==> src/rtl/mult_div_pkg.sv <==
// Shared types and sizing helpers for the multiply/divide unit.
package mult_div_pkg;

    // Sequencer states: idle, Booth multiply, restoring divide, result retire.
    typedef enum logic [1:0] {
        IDLE   = 2'd0,
        MULT   = 2'd1,
        DIV    = 2'd2,
        FINISH = 2'd3
    } state_t;

    // Iteration counter width for a given operand width: $clog2(WIDTH+1).
    function automatic int cnt_width(input int width);
        return $clog2(width + 1);
    endfunction

    localparam int DEFAULT_WIDTH = 32;
    localparam int DEFAULT_CNT_W = cnt_width(DEFAULT_WIDTH);

endpackage

==> src/rtl/div_restore_step.sv <==
// One restoring-division iteration on unsigned magnitudes: shift the next
// dividend bit into the remainder, trial-subtract the divisor, and keep the
// difference only when it did not go negative.
module div_restore_step #(
    parameter int WIDTH = 32
) (
    input  logic [WIDTH:0]   rem_in,
    input  logic [WIDTH-1:0] quo_in,
    input  logic [WIDTH-1:0] divisor,
    output logic [WIDTH:0]   rem_out,
    output logic [WIDTH-1:0] quo_out
);

    logic [WIDTH+1:0] shifted;
    logic [WIDTH+1:0] trial;

    // Shift, trial-subtract, restore on borrow; quotient bit is the inverted borrow.
    always_comb begin
        shifted = {rem_in, quo_in[WIDTH-1]};
        trial   = shifted - {2'b00, divisor};
        if (trial[WIDTH+1]) begin
            rem_out = shifted[WIDTH:0];
            quo_out = {quo_in[WIDTH-2:0], 1'b0};
        end else begin
            rem_out = trial[WIDTH:0];
            quo_out = {quo_in[WIDTH-2:0], 1'b1};
        end
    end

endmodule

==> src/rtl/mult_div_unit.sv <==
// Multicycle signed multiply (radix-2 Booth) and divide (restoring on
// magnitudes with a final sign fix) feeding the HI/LO registers.
module mult_div_unit
    import mult_div_pkg::*;
#(
    parameter int WIDTH = 32
) (
    input  logic             clk,
    input  logic             reset,
    input  logic             mult_start,
    input  logic             div_start,
    input  logic [WIDTH-1:0] a,
    input  logic [WIDTH-1:0] b,
    output logic [WIDTH-1:0] hi,
    output logic [WIDTH-1:0] lo,
    output logic             busy,
    output logic             done,
    output logic             div_zero
);

    localparam int CNT_W = cnt_width(WIDTH);
    localparam logic [CNT_W-1:0] LAST_ITER = CNT_W'(WIDTH - 1);

    state_t state, state_nxt;
    logic [CNT_W-1:0] cnt;

    // Booth accumulator carries one guard bit so that subtracting the most
    // negative multiplicand cannot overflow before the arithmetic shift.
    logic signed [WIDTH:0] acc;
    logic signed [WIDTH:0] m_ext;
    logic signed [WIDTH:0] booth_sum;
    logic [WIDTH-1:0] q;       // Booth multiplier Q, or dividend/quotient shifter
    logic             q_m1;
    logic [WIDTH-1:0] m;       // multiplicand, or divisor magnitude
    logic [WIDTH:0]   rem;
    logic [WIDTH:0]   rem_nxt;
    logic [WIDTH-1:0] quo_nxt;
    logic             op_mult;
    logic             quo_neg;
    logic             rem_neg;
    logic             dz_pend;
    logic [WIDTH-1:0] hi_fin;
    logic [WIDTH-1:0] lo_fin;

    // Two's-complement negate when the flag is set (also used for magnitudes).
    function automatic logic [WIDTH-1:0] neg_if(input logic [WIDTH-1:0] v, input logic n);
        return n ? (~v + WIDTH'(1)) : v;
    endfunction

    div_restore_step #(.WIDTH(WIDTH)) u_div_step (
        .rem_in  (rem),
        .quo_in  (q),
        .divisor (m),
        .rem_out (rem_nxt),
        .quo_out (quo_nxt)
    );

    // Next-state logic for the operation sequencer.
    always_comb begin
        state_nxt = state;
        case (state)
            IDLE: begin
                if (mult_start)
                    state_nxt = MULT;
                else if (div_start)
                    state_nxt = (b == '0) ? FINISH : DIV;
            end
            MULT, DIV: begin
                if (cnt == LAST_ITER)
                    state_nxt = FINISH;
            end
            FINISH:  state_nxt = IDLE;
            default: state_nxt = IDLE;
        endcase
    end

    // Booth add/subtract selection and signed result fix-up for retirement.
    always_comb begin
        m_ext = signed'({m[WIDTH-1], m});
        case ({q[0], q_m1})
            2'b01:   booth_sum = acc + m_ext;
            2'b10:   booth_sum = acc - m_ext;
            default: booth_sum = acc;
        endcase
        if (op_mult) begin
            hi_fin = acc[WIDTH-1:0];
            lo_fin = q;
        end else begin
            hi_fin = neg_if(rem[WIDTH-1:0], rem_neg);
            lo_fin = neg_if(q, quo_neg);
        end
    end

    // All state, datapath and output registers with synchronous reset.
    always_ff @(posedge clk) begin
        if (reset) begin
            state    <= IDLE;
            cnt      <= '0;
            acc      <= '0;
            q        <= '0;
            q_m1     <= 1'b0;
            m        <= '0;
            rem      <= '0;
            op_mult  <= 1'b0;
            quo_neg  <= 1'b0;
            rem_neg  <= 1'b0;
            dz_pend  <= 1'b0;
            hi       <= '0;
            lo       <= '0;
            busy     <= 1'b0;
            done     <= 1'b0;
            div_zero <= 1'b0;
        end else begin
            state <= state_nxt;
            done  <= 1'b0;
            case (state)
                IDLE: begin
                    if (mult_start || div_start) begin
                        busy     <= 1'b1;
                        div_zero <= 1'b0;
                        cnt      <= '0;
                        op_mult  <= mult_start;
                        dz_pend  <= !mult_start && (b == '0);
                        quo_neg  <= a[WIDTH-1] ^ b[WIDTH-1];
                        rem_neg  <= a[WIDTH-1];
                        acc      <= '0;
                        q_m1     <= 1'b0;
                        rem      <= '0;
                        if (mult_start) begin
                            q <= b;
                            m <= a;
                        end else begin
                            q <= neg_if(a, a[WIDTH-1]);
                            m <= neg_if(b, b[WIDTH-1]);
                        end
                    end
                end
                MULT: begin
                    acc  <= booth_sum >>> 1;
                    q    <= {booth_sum[0], q[WIDTH-1:1]};
                    q_m1 <= q[0];
                    cnt  <= cnt + CNT_W'(1);
                end
                DIV: begin
                    rem <= rem_nxt;
                    q   <= quo_nxt;
                    cnt <= cnt + CNT_W'(1);
                end
                FINISH: begin
                    done <= 1'b1;
                    busy <= 1'b0;
                    if (dz_pend) begin
                        div_zero <= 1'b1;
                    end else begin
                        hi <= hi_fin;
                        lo <= lo_fin;
                    end
                end
                default: ;
            endcase
        end
    end

endmodule

==> config.mk <==
export PLATFORM = ihp-sg13g2
export DESIGN_NAME = mult_div_unit
export DESIGN_NICKNAME = d
export VERILOG_FILES = /design/src/rtl/mult_div_pkg.sv /design/src/rtl/div_restore_step.sv /design/src/rtl/mult_div_unit.sv
export SDC_FILE = /design/constraint.sdc
export NUM_CORES = 1
export LEC_CHECK = 0
export ABC_AREA = 1
export BUFFER_PORTS_ARGS = -buffer_cell sg13g2_buf_2
export CAP_MARGIN = 15
export CORE_UTILIZATION = 55
export CTS_CLUSTER_DIAMETER = 80
export DETAILED_ROUTE_END_ITERATION = 8
export PLACE_DENSITY_LB_ADDON = 0.15
export SYNTH_ARGS = -nofsm -noshare
export SYNTH_HDL_FRONTEND = slang
export SYNTH_SLANG_ARGS = --single-unit
==> constraint.sdc <==
create_clock -name clk -period 3.8 [get_ports clk]
set_input_delay 0.38 -clock clk [delete_from_list [all_inputs] [get_ports clk]]
set_output_delay 0.38 -clock clk [all_outputs]
set_load 0.005 [all_outputs]
# [Yosys cells after proc, flatten, opt, wreduce, memory -nomap -nowiden]
# Cells that the tools add are included.
[word_totals] register_bits=210 input_bits=68 out_inout_bits=67
[classes] addsub=8 eq_ne=10 mux=30 bitwise=6 reduce_logical=20
[op_table] op="$mux W32" count=9
[op_table] op="$pmux W33 S2" count=3
[op_table] op="$add A32 B1 Y32 const B" count=4
[op_table] op="$not A32 Y32" count=4
[op_table] op="$pmux W32 S3" count=1
[op_table] op="$mux W33" count=2
[op_table] op="$sub A34 B32 Y34" count=1
[op_table] op="$add A33 B32 Y33" count=1
[op_table] op="$sub A33 B32 Y33" count=1
[op_table] op="$logic_not A32 Y1" count=1
[op_table] op="$reduce_and A2 Y1" count=8
[op_table] op="$pmux W6 S2" count=1
[op_table] op="$reduce_bool A2 Y1" count=4
[op_table] op="$add A6 B1 Y6 const B" count=1
[op_table] op="$eq A2 B2 Y1 const B" count=3
[op_table] op="$eq A6 B5 Y1 const B" count=1
[op_table] op="$mux W1" count=6
[op_table] op="$mux W2" count=3
[op_table] op="$mux W6" count=1
[op_table] op="$pmux W1 S2" count=3
[op_table] op="$pmux W2 S3" count=1
[op_table] op="$eq A2 B1 Y1 const B" count=2
[op_table] op="$ne A2 B2 Y1 const B" count=2
[op_table] op="$ne A3 B3 Y1 const B" count=1
[op_table] op="10 further kinds" count=10

# [Depth between registers and ports, before layout]
[logic_depth] ltp_word=6 depth_mapped=43 ltp_nobuf=42

# [Hierarchy]
# A second synthesis with hierarchy kept.
[unflattened] hier_cells=2455 area_unflattened_um2=29814.9
[modules_own_cells] mod="mult_div_unit" instances=1 cells_each=2041 area_each_um2=26021.5 seq_area_each_um2=10238.7
[modules_own_cells] mod="div_restore_step" instances=1 cells_each=414 area_each_um2=3793.4 seq_area_each_um2=0.0

# [Worst setup path after synthesis]
# Ideal clock, no wire load.
[synth_timing] path_type="input port to flip-flop" from="in a[1]" to="reg q[31]" t_arrival_ps=2959 required_ps=3661 slack_ps=702 cell_stages=39 n_path_buf=1 path_cell_list="buf_4 -> nor2_2 -> nand3_1 -> nor2_1 -> inv_1 -> nor2_1 -> inv_1 -> nor2_2 -> nand3_1 -> nor2_1 -> inv_1 -> nor2_1 -> inv_2 -> nor2_2 -> nand2_1 -> nor2_1 -> inv_1 -> nor2_1 -> [3 not listed] -> nor2_2 -> nand3_1 -> nor2_2 -> nand2_2 -> nor2_2 -> nand2_2 -> nor2_2 -> inv_2 -> nor2_2 -> inv_2 -> nor2_2 -> inv_2 -> nor2_2 -> nand3_1 -> nand2b_2 -> nor4_2 -> o21ai_1 -> a221oi_1"
[synth_between] elab_chain_cells=6
[synth_rtl] item="start: declaration" line_no="mult_div_unit.sv:12" rtl="input logic [WIDTH-1:0] a,"
[synth_rtl] item="$not A32 Y32" line_no="mult_div_unit.sv:47" rtl="return n ? (~v + WIDTH'(1)) : v;"
[synth_rtl] item="$add A32 B1 Y32" line_no="mult_div_unit.sv:47"
[synth_rtl] item="$mux W32" line_no="mult_div_unit.sv:47"
[synth_rtl] item="$mux W32" line_no="mult_div_unit.sv:129" rtl="if (mult_start) begin"
[synth_rtl] item="$mux W32" line_no="mult_div_unit.sv:118" rtl="if (mult_start || div_start) begin"
[synth_rtl] item="$pmux W32 S3" line_no="mult_div_unit.sv:116" rtl="case (state)"
[synth_rtl] item="end signal: assignment" line_no="mult_div_unit.sv:133" rtl="q <= neg_if(a, a[WIDTH-1]);"
[synth_rtl] item="end signal: assignment" line_no="mult_div_unit.sv:140" rtl="q <= {booth_sum[0], q[WIDTH-1:1]};"
[synth_rtl] item="end signal: assignment" line_no="mult_div_unit.sv:146" rtl="q <= quo_nxt;"
[synth_rtl] item="end: declaration" line_no="mult_div_unit.sv:32" rtl="logic [WIDTH-1:0] q;"
# No other way between the ends. The select of a mux whose other input is x is not followed.
# A chain may end at the register's enable or synchronous reset.

# [Worst setup path in the final report]
[layout_timing] from="reg m[0]" to="reg acc[30]"
[layout_between] elab_chain_cells=3
[layout_rtl] item="start: declaration" line_no="mult_div_unit.sv:34" rtl="logic [WIDTH-1:0] m;"
[layout_rtl] item="start signal: assignment" line_no="mult_div_unit.sv:134" rtl="m <= neg_if(b, b[WIDTH-1]);"
[layout_rtl] item="$sub A33 B32 Y33 / $add A33 B32 Y33 (equally long branches)" line_no="mult_div_unit.sv:82, mult_div_unit.sv:81"
[layout_rtl] item="$pmux W33 S2 *" line_no="mult_div_unit.sv:80" rtl="case ({q[0], q_m1})"
[layout_rtl] item="$pmux W33 S2 *" line_no="mult_div_unit.sv:116"
[layout_rtl] item="end signal: assignment" line_no="mult_div_unit.sv:139" rtl="acc <= booth_sum >>> 1;"
[layout_rtl] item="end: declaration" line_no="mult_div_unit.sv:29" rtl="logic signed [WIDTH:0] acc;"
# Mark *: on every way between the ends. The rest lies on a longest branch, timed or not.

==> flow_summary.json <==
{
  "ys_seq_area_share_pct": 34.9,
  "placed_cells": 2695,
  "synth-warning-count": 1,
  "overflow": 0,
  "routed_wl_um": 66500,
  "crit_slowest_cell": "nand3b_1",
  "syn-cell-area_um2": 29300,
  "clk_path_buf_depth": 3,
  "hp-class": "reg -> reg",
  "path_clk_slew_ps": 30,
  "setup_slack_ps": 289,
  "crit_path_start_kind": "flip-flop",
  "wl_metal2_um": 34600,
  "status": "finished, final reports clean",
  "vdd_drop_max_uv": 5340,
  "min_period_ps": 3510,
  "insertion_delay_ps": 300,
  "ant_nets": 0,
  "setup-violations-final": 0,
  "io_buffers": 134,
  "drv_fanout": 0,
  "slew_viol_final": 0,
  "start_util_pct": 56.1,
  "synth_area_per_cell_um2": 12.3,
  "core_region_area_um2": 52300,
  "period_share_pct": 92.4,
  "synth.area.mux_share_pct": 0,
  "die_w_um": 266,
  "grt_start_max_net_pins": 9,
  "clock_sinks": 209,
  "criticalPathCategory": "reg -> reg",
  "stdcell_count": 2791,
  "hold_violations": 0,
  "cts_root_buf": "buf_8",
  "crit_arrival_ps": 3680,
  "grt_pass1_wl_um": 104000,
  "p_leak_uw": 1.29,
  "die_area_um2": 70700,
  "num_antenna_cells": 0,
  "synth_seq_cells": 209,
  "grt_pass1_vias": 15901,
  "tap_cells": 0,
  "slew_headroom_pct": 74.6,
  "cts_tree": "built",
  "cp_common_cell": "nand2_2",
  "dp_slack_ps": 123,
  "io_pins": 135,
  "postCtsHoldBufs": 0,
  "synthCells": 2387,
  "wl_per_cell_um": 23.8,
  "grt_setup_unrepaired": "true",
  "vias": 16761,
  "dieHeight_um": 266,
  "htreeDepth": 3,
  "synthXorXnorAreaFrac_pct": 6.98,
  "synth_flop_cell": "dfrbpq_1",
  "wl_metal3_um": 28300,
  "area_delta_synth_final_pct": 15.3,
  "fmax_ghz": 0.285,
  "synthSimpleGateAreaFrac_pct": 22.7,
  "cp_max_fo": 4,
  "end_kind": "flip-flop",
  "post_drt_via_cell_ratio": 6.01,
  "max_stage_delay_ps": 210,
  "rows": 60,
  "synth_comb_area_leader": "compound AO/OA/AOI/OAI gates",
  "post-route-drc-count": 0,
  "antenna_found_initial": 0,
  "track_usage_pct": 12.1,
  "drive_above_1_share_pct": 9.96,
  "dr.pass1.iters": 5,
  "dpl.hpwl_um": 53400,
  "fin_skew_ps": 10.7,
  "drtIter0Drc": 1216,
  "cp.required_ps": 3970,
  "synth_compound_area_share_pct": 24.9,
  "nNetsFinal": 2849,
  "place.gp.congestion": 0.527,
  "cts_buffers": 38,
  "metal4_length_um": 3610,
  "p_per_area_nw_per_um2": 272,
  "tightest_slew_ps": 638,
  "synth_cell_types": 31,
  "drv_cap": 0
}
==> cells in the mapped netlist, types with 9 or more instances <==
library cell  number  area share (%)
a21oi_1          393              12
xor2_1            23             1.1
nor2b_1           26            0.80
nand3_1           82             2.5
buf_2             25            0.77
o21ai_1          253             7.8
a221oi_1          55             2.7
buf_1            173             4.3
inv_1            225             4.2
xnor2_1          118             5.8
nor2_1           163             4.0
nand3b_1           9            0.39
nand2_1          406              10
nor2_2            31             1.2
nor3_1            15            0.46
a21o_1            18            0.78
a22oi_1           32             1.2
inv_2             15            0.37
nand2_2           12            0.45
dfrbpq_1         209              35
nand2b_1          68             2.1
buf_4             10            0.50
==> registers in the layout, summed over array words and instances, names as in the netlist, 2 cells and up <==
| name | cells |
|---|---|
| cnt | 6 |
| acc | 32 |
| rem | 33 |
| q | 32 |
| state | 2 |
| m | 32 |
| lo | 32 |
| hi | 32 |
==> cells in the final DEF, fill, tap and decap left out, types with 2 or more instances in the layout <==
cell	synthesis	layout
nor3_2	2	5
xnor2_1	118	118
nor2b_1	26	25
nor2_2	31	36
a221oi_1	55	55
buf_1	173	216
nor3_1	15	12
buf_4	10	2
nand2b_1	68	67
tiehi	1	209
nand3_1	82	82
a22oi_1	32	32
dfrbpq_1	209	205
nand3b_1	9	9
buf_16	0	32
nor2_1	163	158
a21oi_1	393	392
a21oi_2	5	6
nand2_1	406	403
inv_1	225	228
nand2b_2	5	6
dfrbpq_2	0	4
o21ai_1	253	253
buf_2	25	140
buf_8	4	11
inv_2	15	17
inv_4	0	2
nand4_1	3	3
xor2_1	23	23
nand2_2	12	15
and2_1	4	4
a21o_1	18	18
==> critical path, delay by kind of cell, from the launching register on <==
kind / cells / cell delay, ps
XOR/XNOR: 1 / 100
AO/OA/AOI/OAI: 1 / 60
buffers and inverters: 5 / 360
AND/OR/NAND/NOR: 28 / 2640
flip-flops: 1 / 200
==> where the power goes <==
part | total [µW] | switching, µW | internal [µW]
sequential | 3780 | 282 | 3500
combinational | 3240 | 2090 | 1150
clock | 2180 | 732 | 1440
==> layer usage <==
layer	GRT usage [%]	part of all wire (%)	up-vias
Metal5	0	0.051	-
Metal4	0.378	5.4	4
Metal3	18.6	42	561
Metal2	30.8	52	7597
Metal1	-	-	8599
==> cell type report <==
type | instances | area (µm²)
fillers | 2910 | 18500
flip-flops and latches | 209 | 10200
tie cells | 209 | 1520
inverters | 240 | 1340
clock inverters | 7 | 50.8
repair buffers | 358 | 2870
clock buffers | 43 | 1710
multi-input cells | 1725 | 16100
==> worst paths after layout <==
path,startpoint,end,slack [ps],depth (start not counted)
setup / recovery,m[0]$_SDFFE_PP0P_,acc[30]$_SDFFE_PP0P_,290,35
hold / removal,cnt[3]$_SDFFE_PP0P_,cnt[3]$_SDFFE_PP0P_,290,2
setup reg to reg,m[0]$_SDFFE_PP0P_,acc[30]$_SDFFE_PP0P_,290,35
hold reg to reg,cnt[3]$_SDFFE_PP0P_,cnt[3]$_SDFFE_PP0P_,290,2
==> kinds of logic (layout without fill, tap and decap cells) <==
| kind of cell | count (synthesis) | in the layout |
|---|---|---|
| xor gates and xnor gates | 141 | 141 |
| and+or+nand+nor | 828 | 828 |
| DFF | 209 | 209 |
| AOI/OAI and AO/OA | 756 | 756 |
| other | 1 | 209 |
| buffers and inverters | 452 | 648 |
==> metrics by stage <==
| step | instance area (µm²) | hold slack [ps] | total power [µW] | TNS [ps] | util (%) |
|---|---|---|---|---|---|
| final | 33800 | 288 | 9190 | 0 | 64.7 |
| after global routing | 33800 | 269 | 9720 | -140 | 64.7 |
| after CTS | 33400 | 267 | 9080 | 0 | 63.9 |
| after detailed placement | 31600 | 279 | 6900 | 0 | 60.5 |
| after global placement | 31600 | 276 | 6820 | 0 | 60.5 |
| after floorplan | 30800 | 265 | 6090 | 0 | - |
==> what timing repair did <==
action / 4_1_cts / 5_1_grt
setup buffers: 0 / 46
gates resized for setup: 0 / 24
endpoints found under the setup margin: 0 / 43
(Power assumes the default switching activity.)
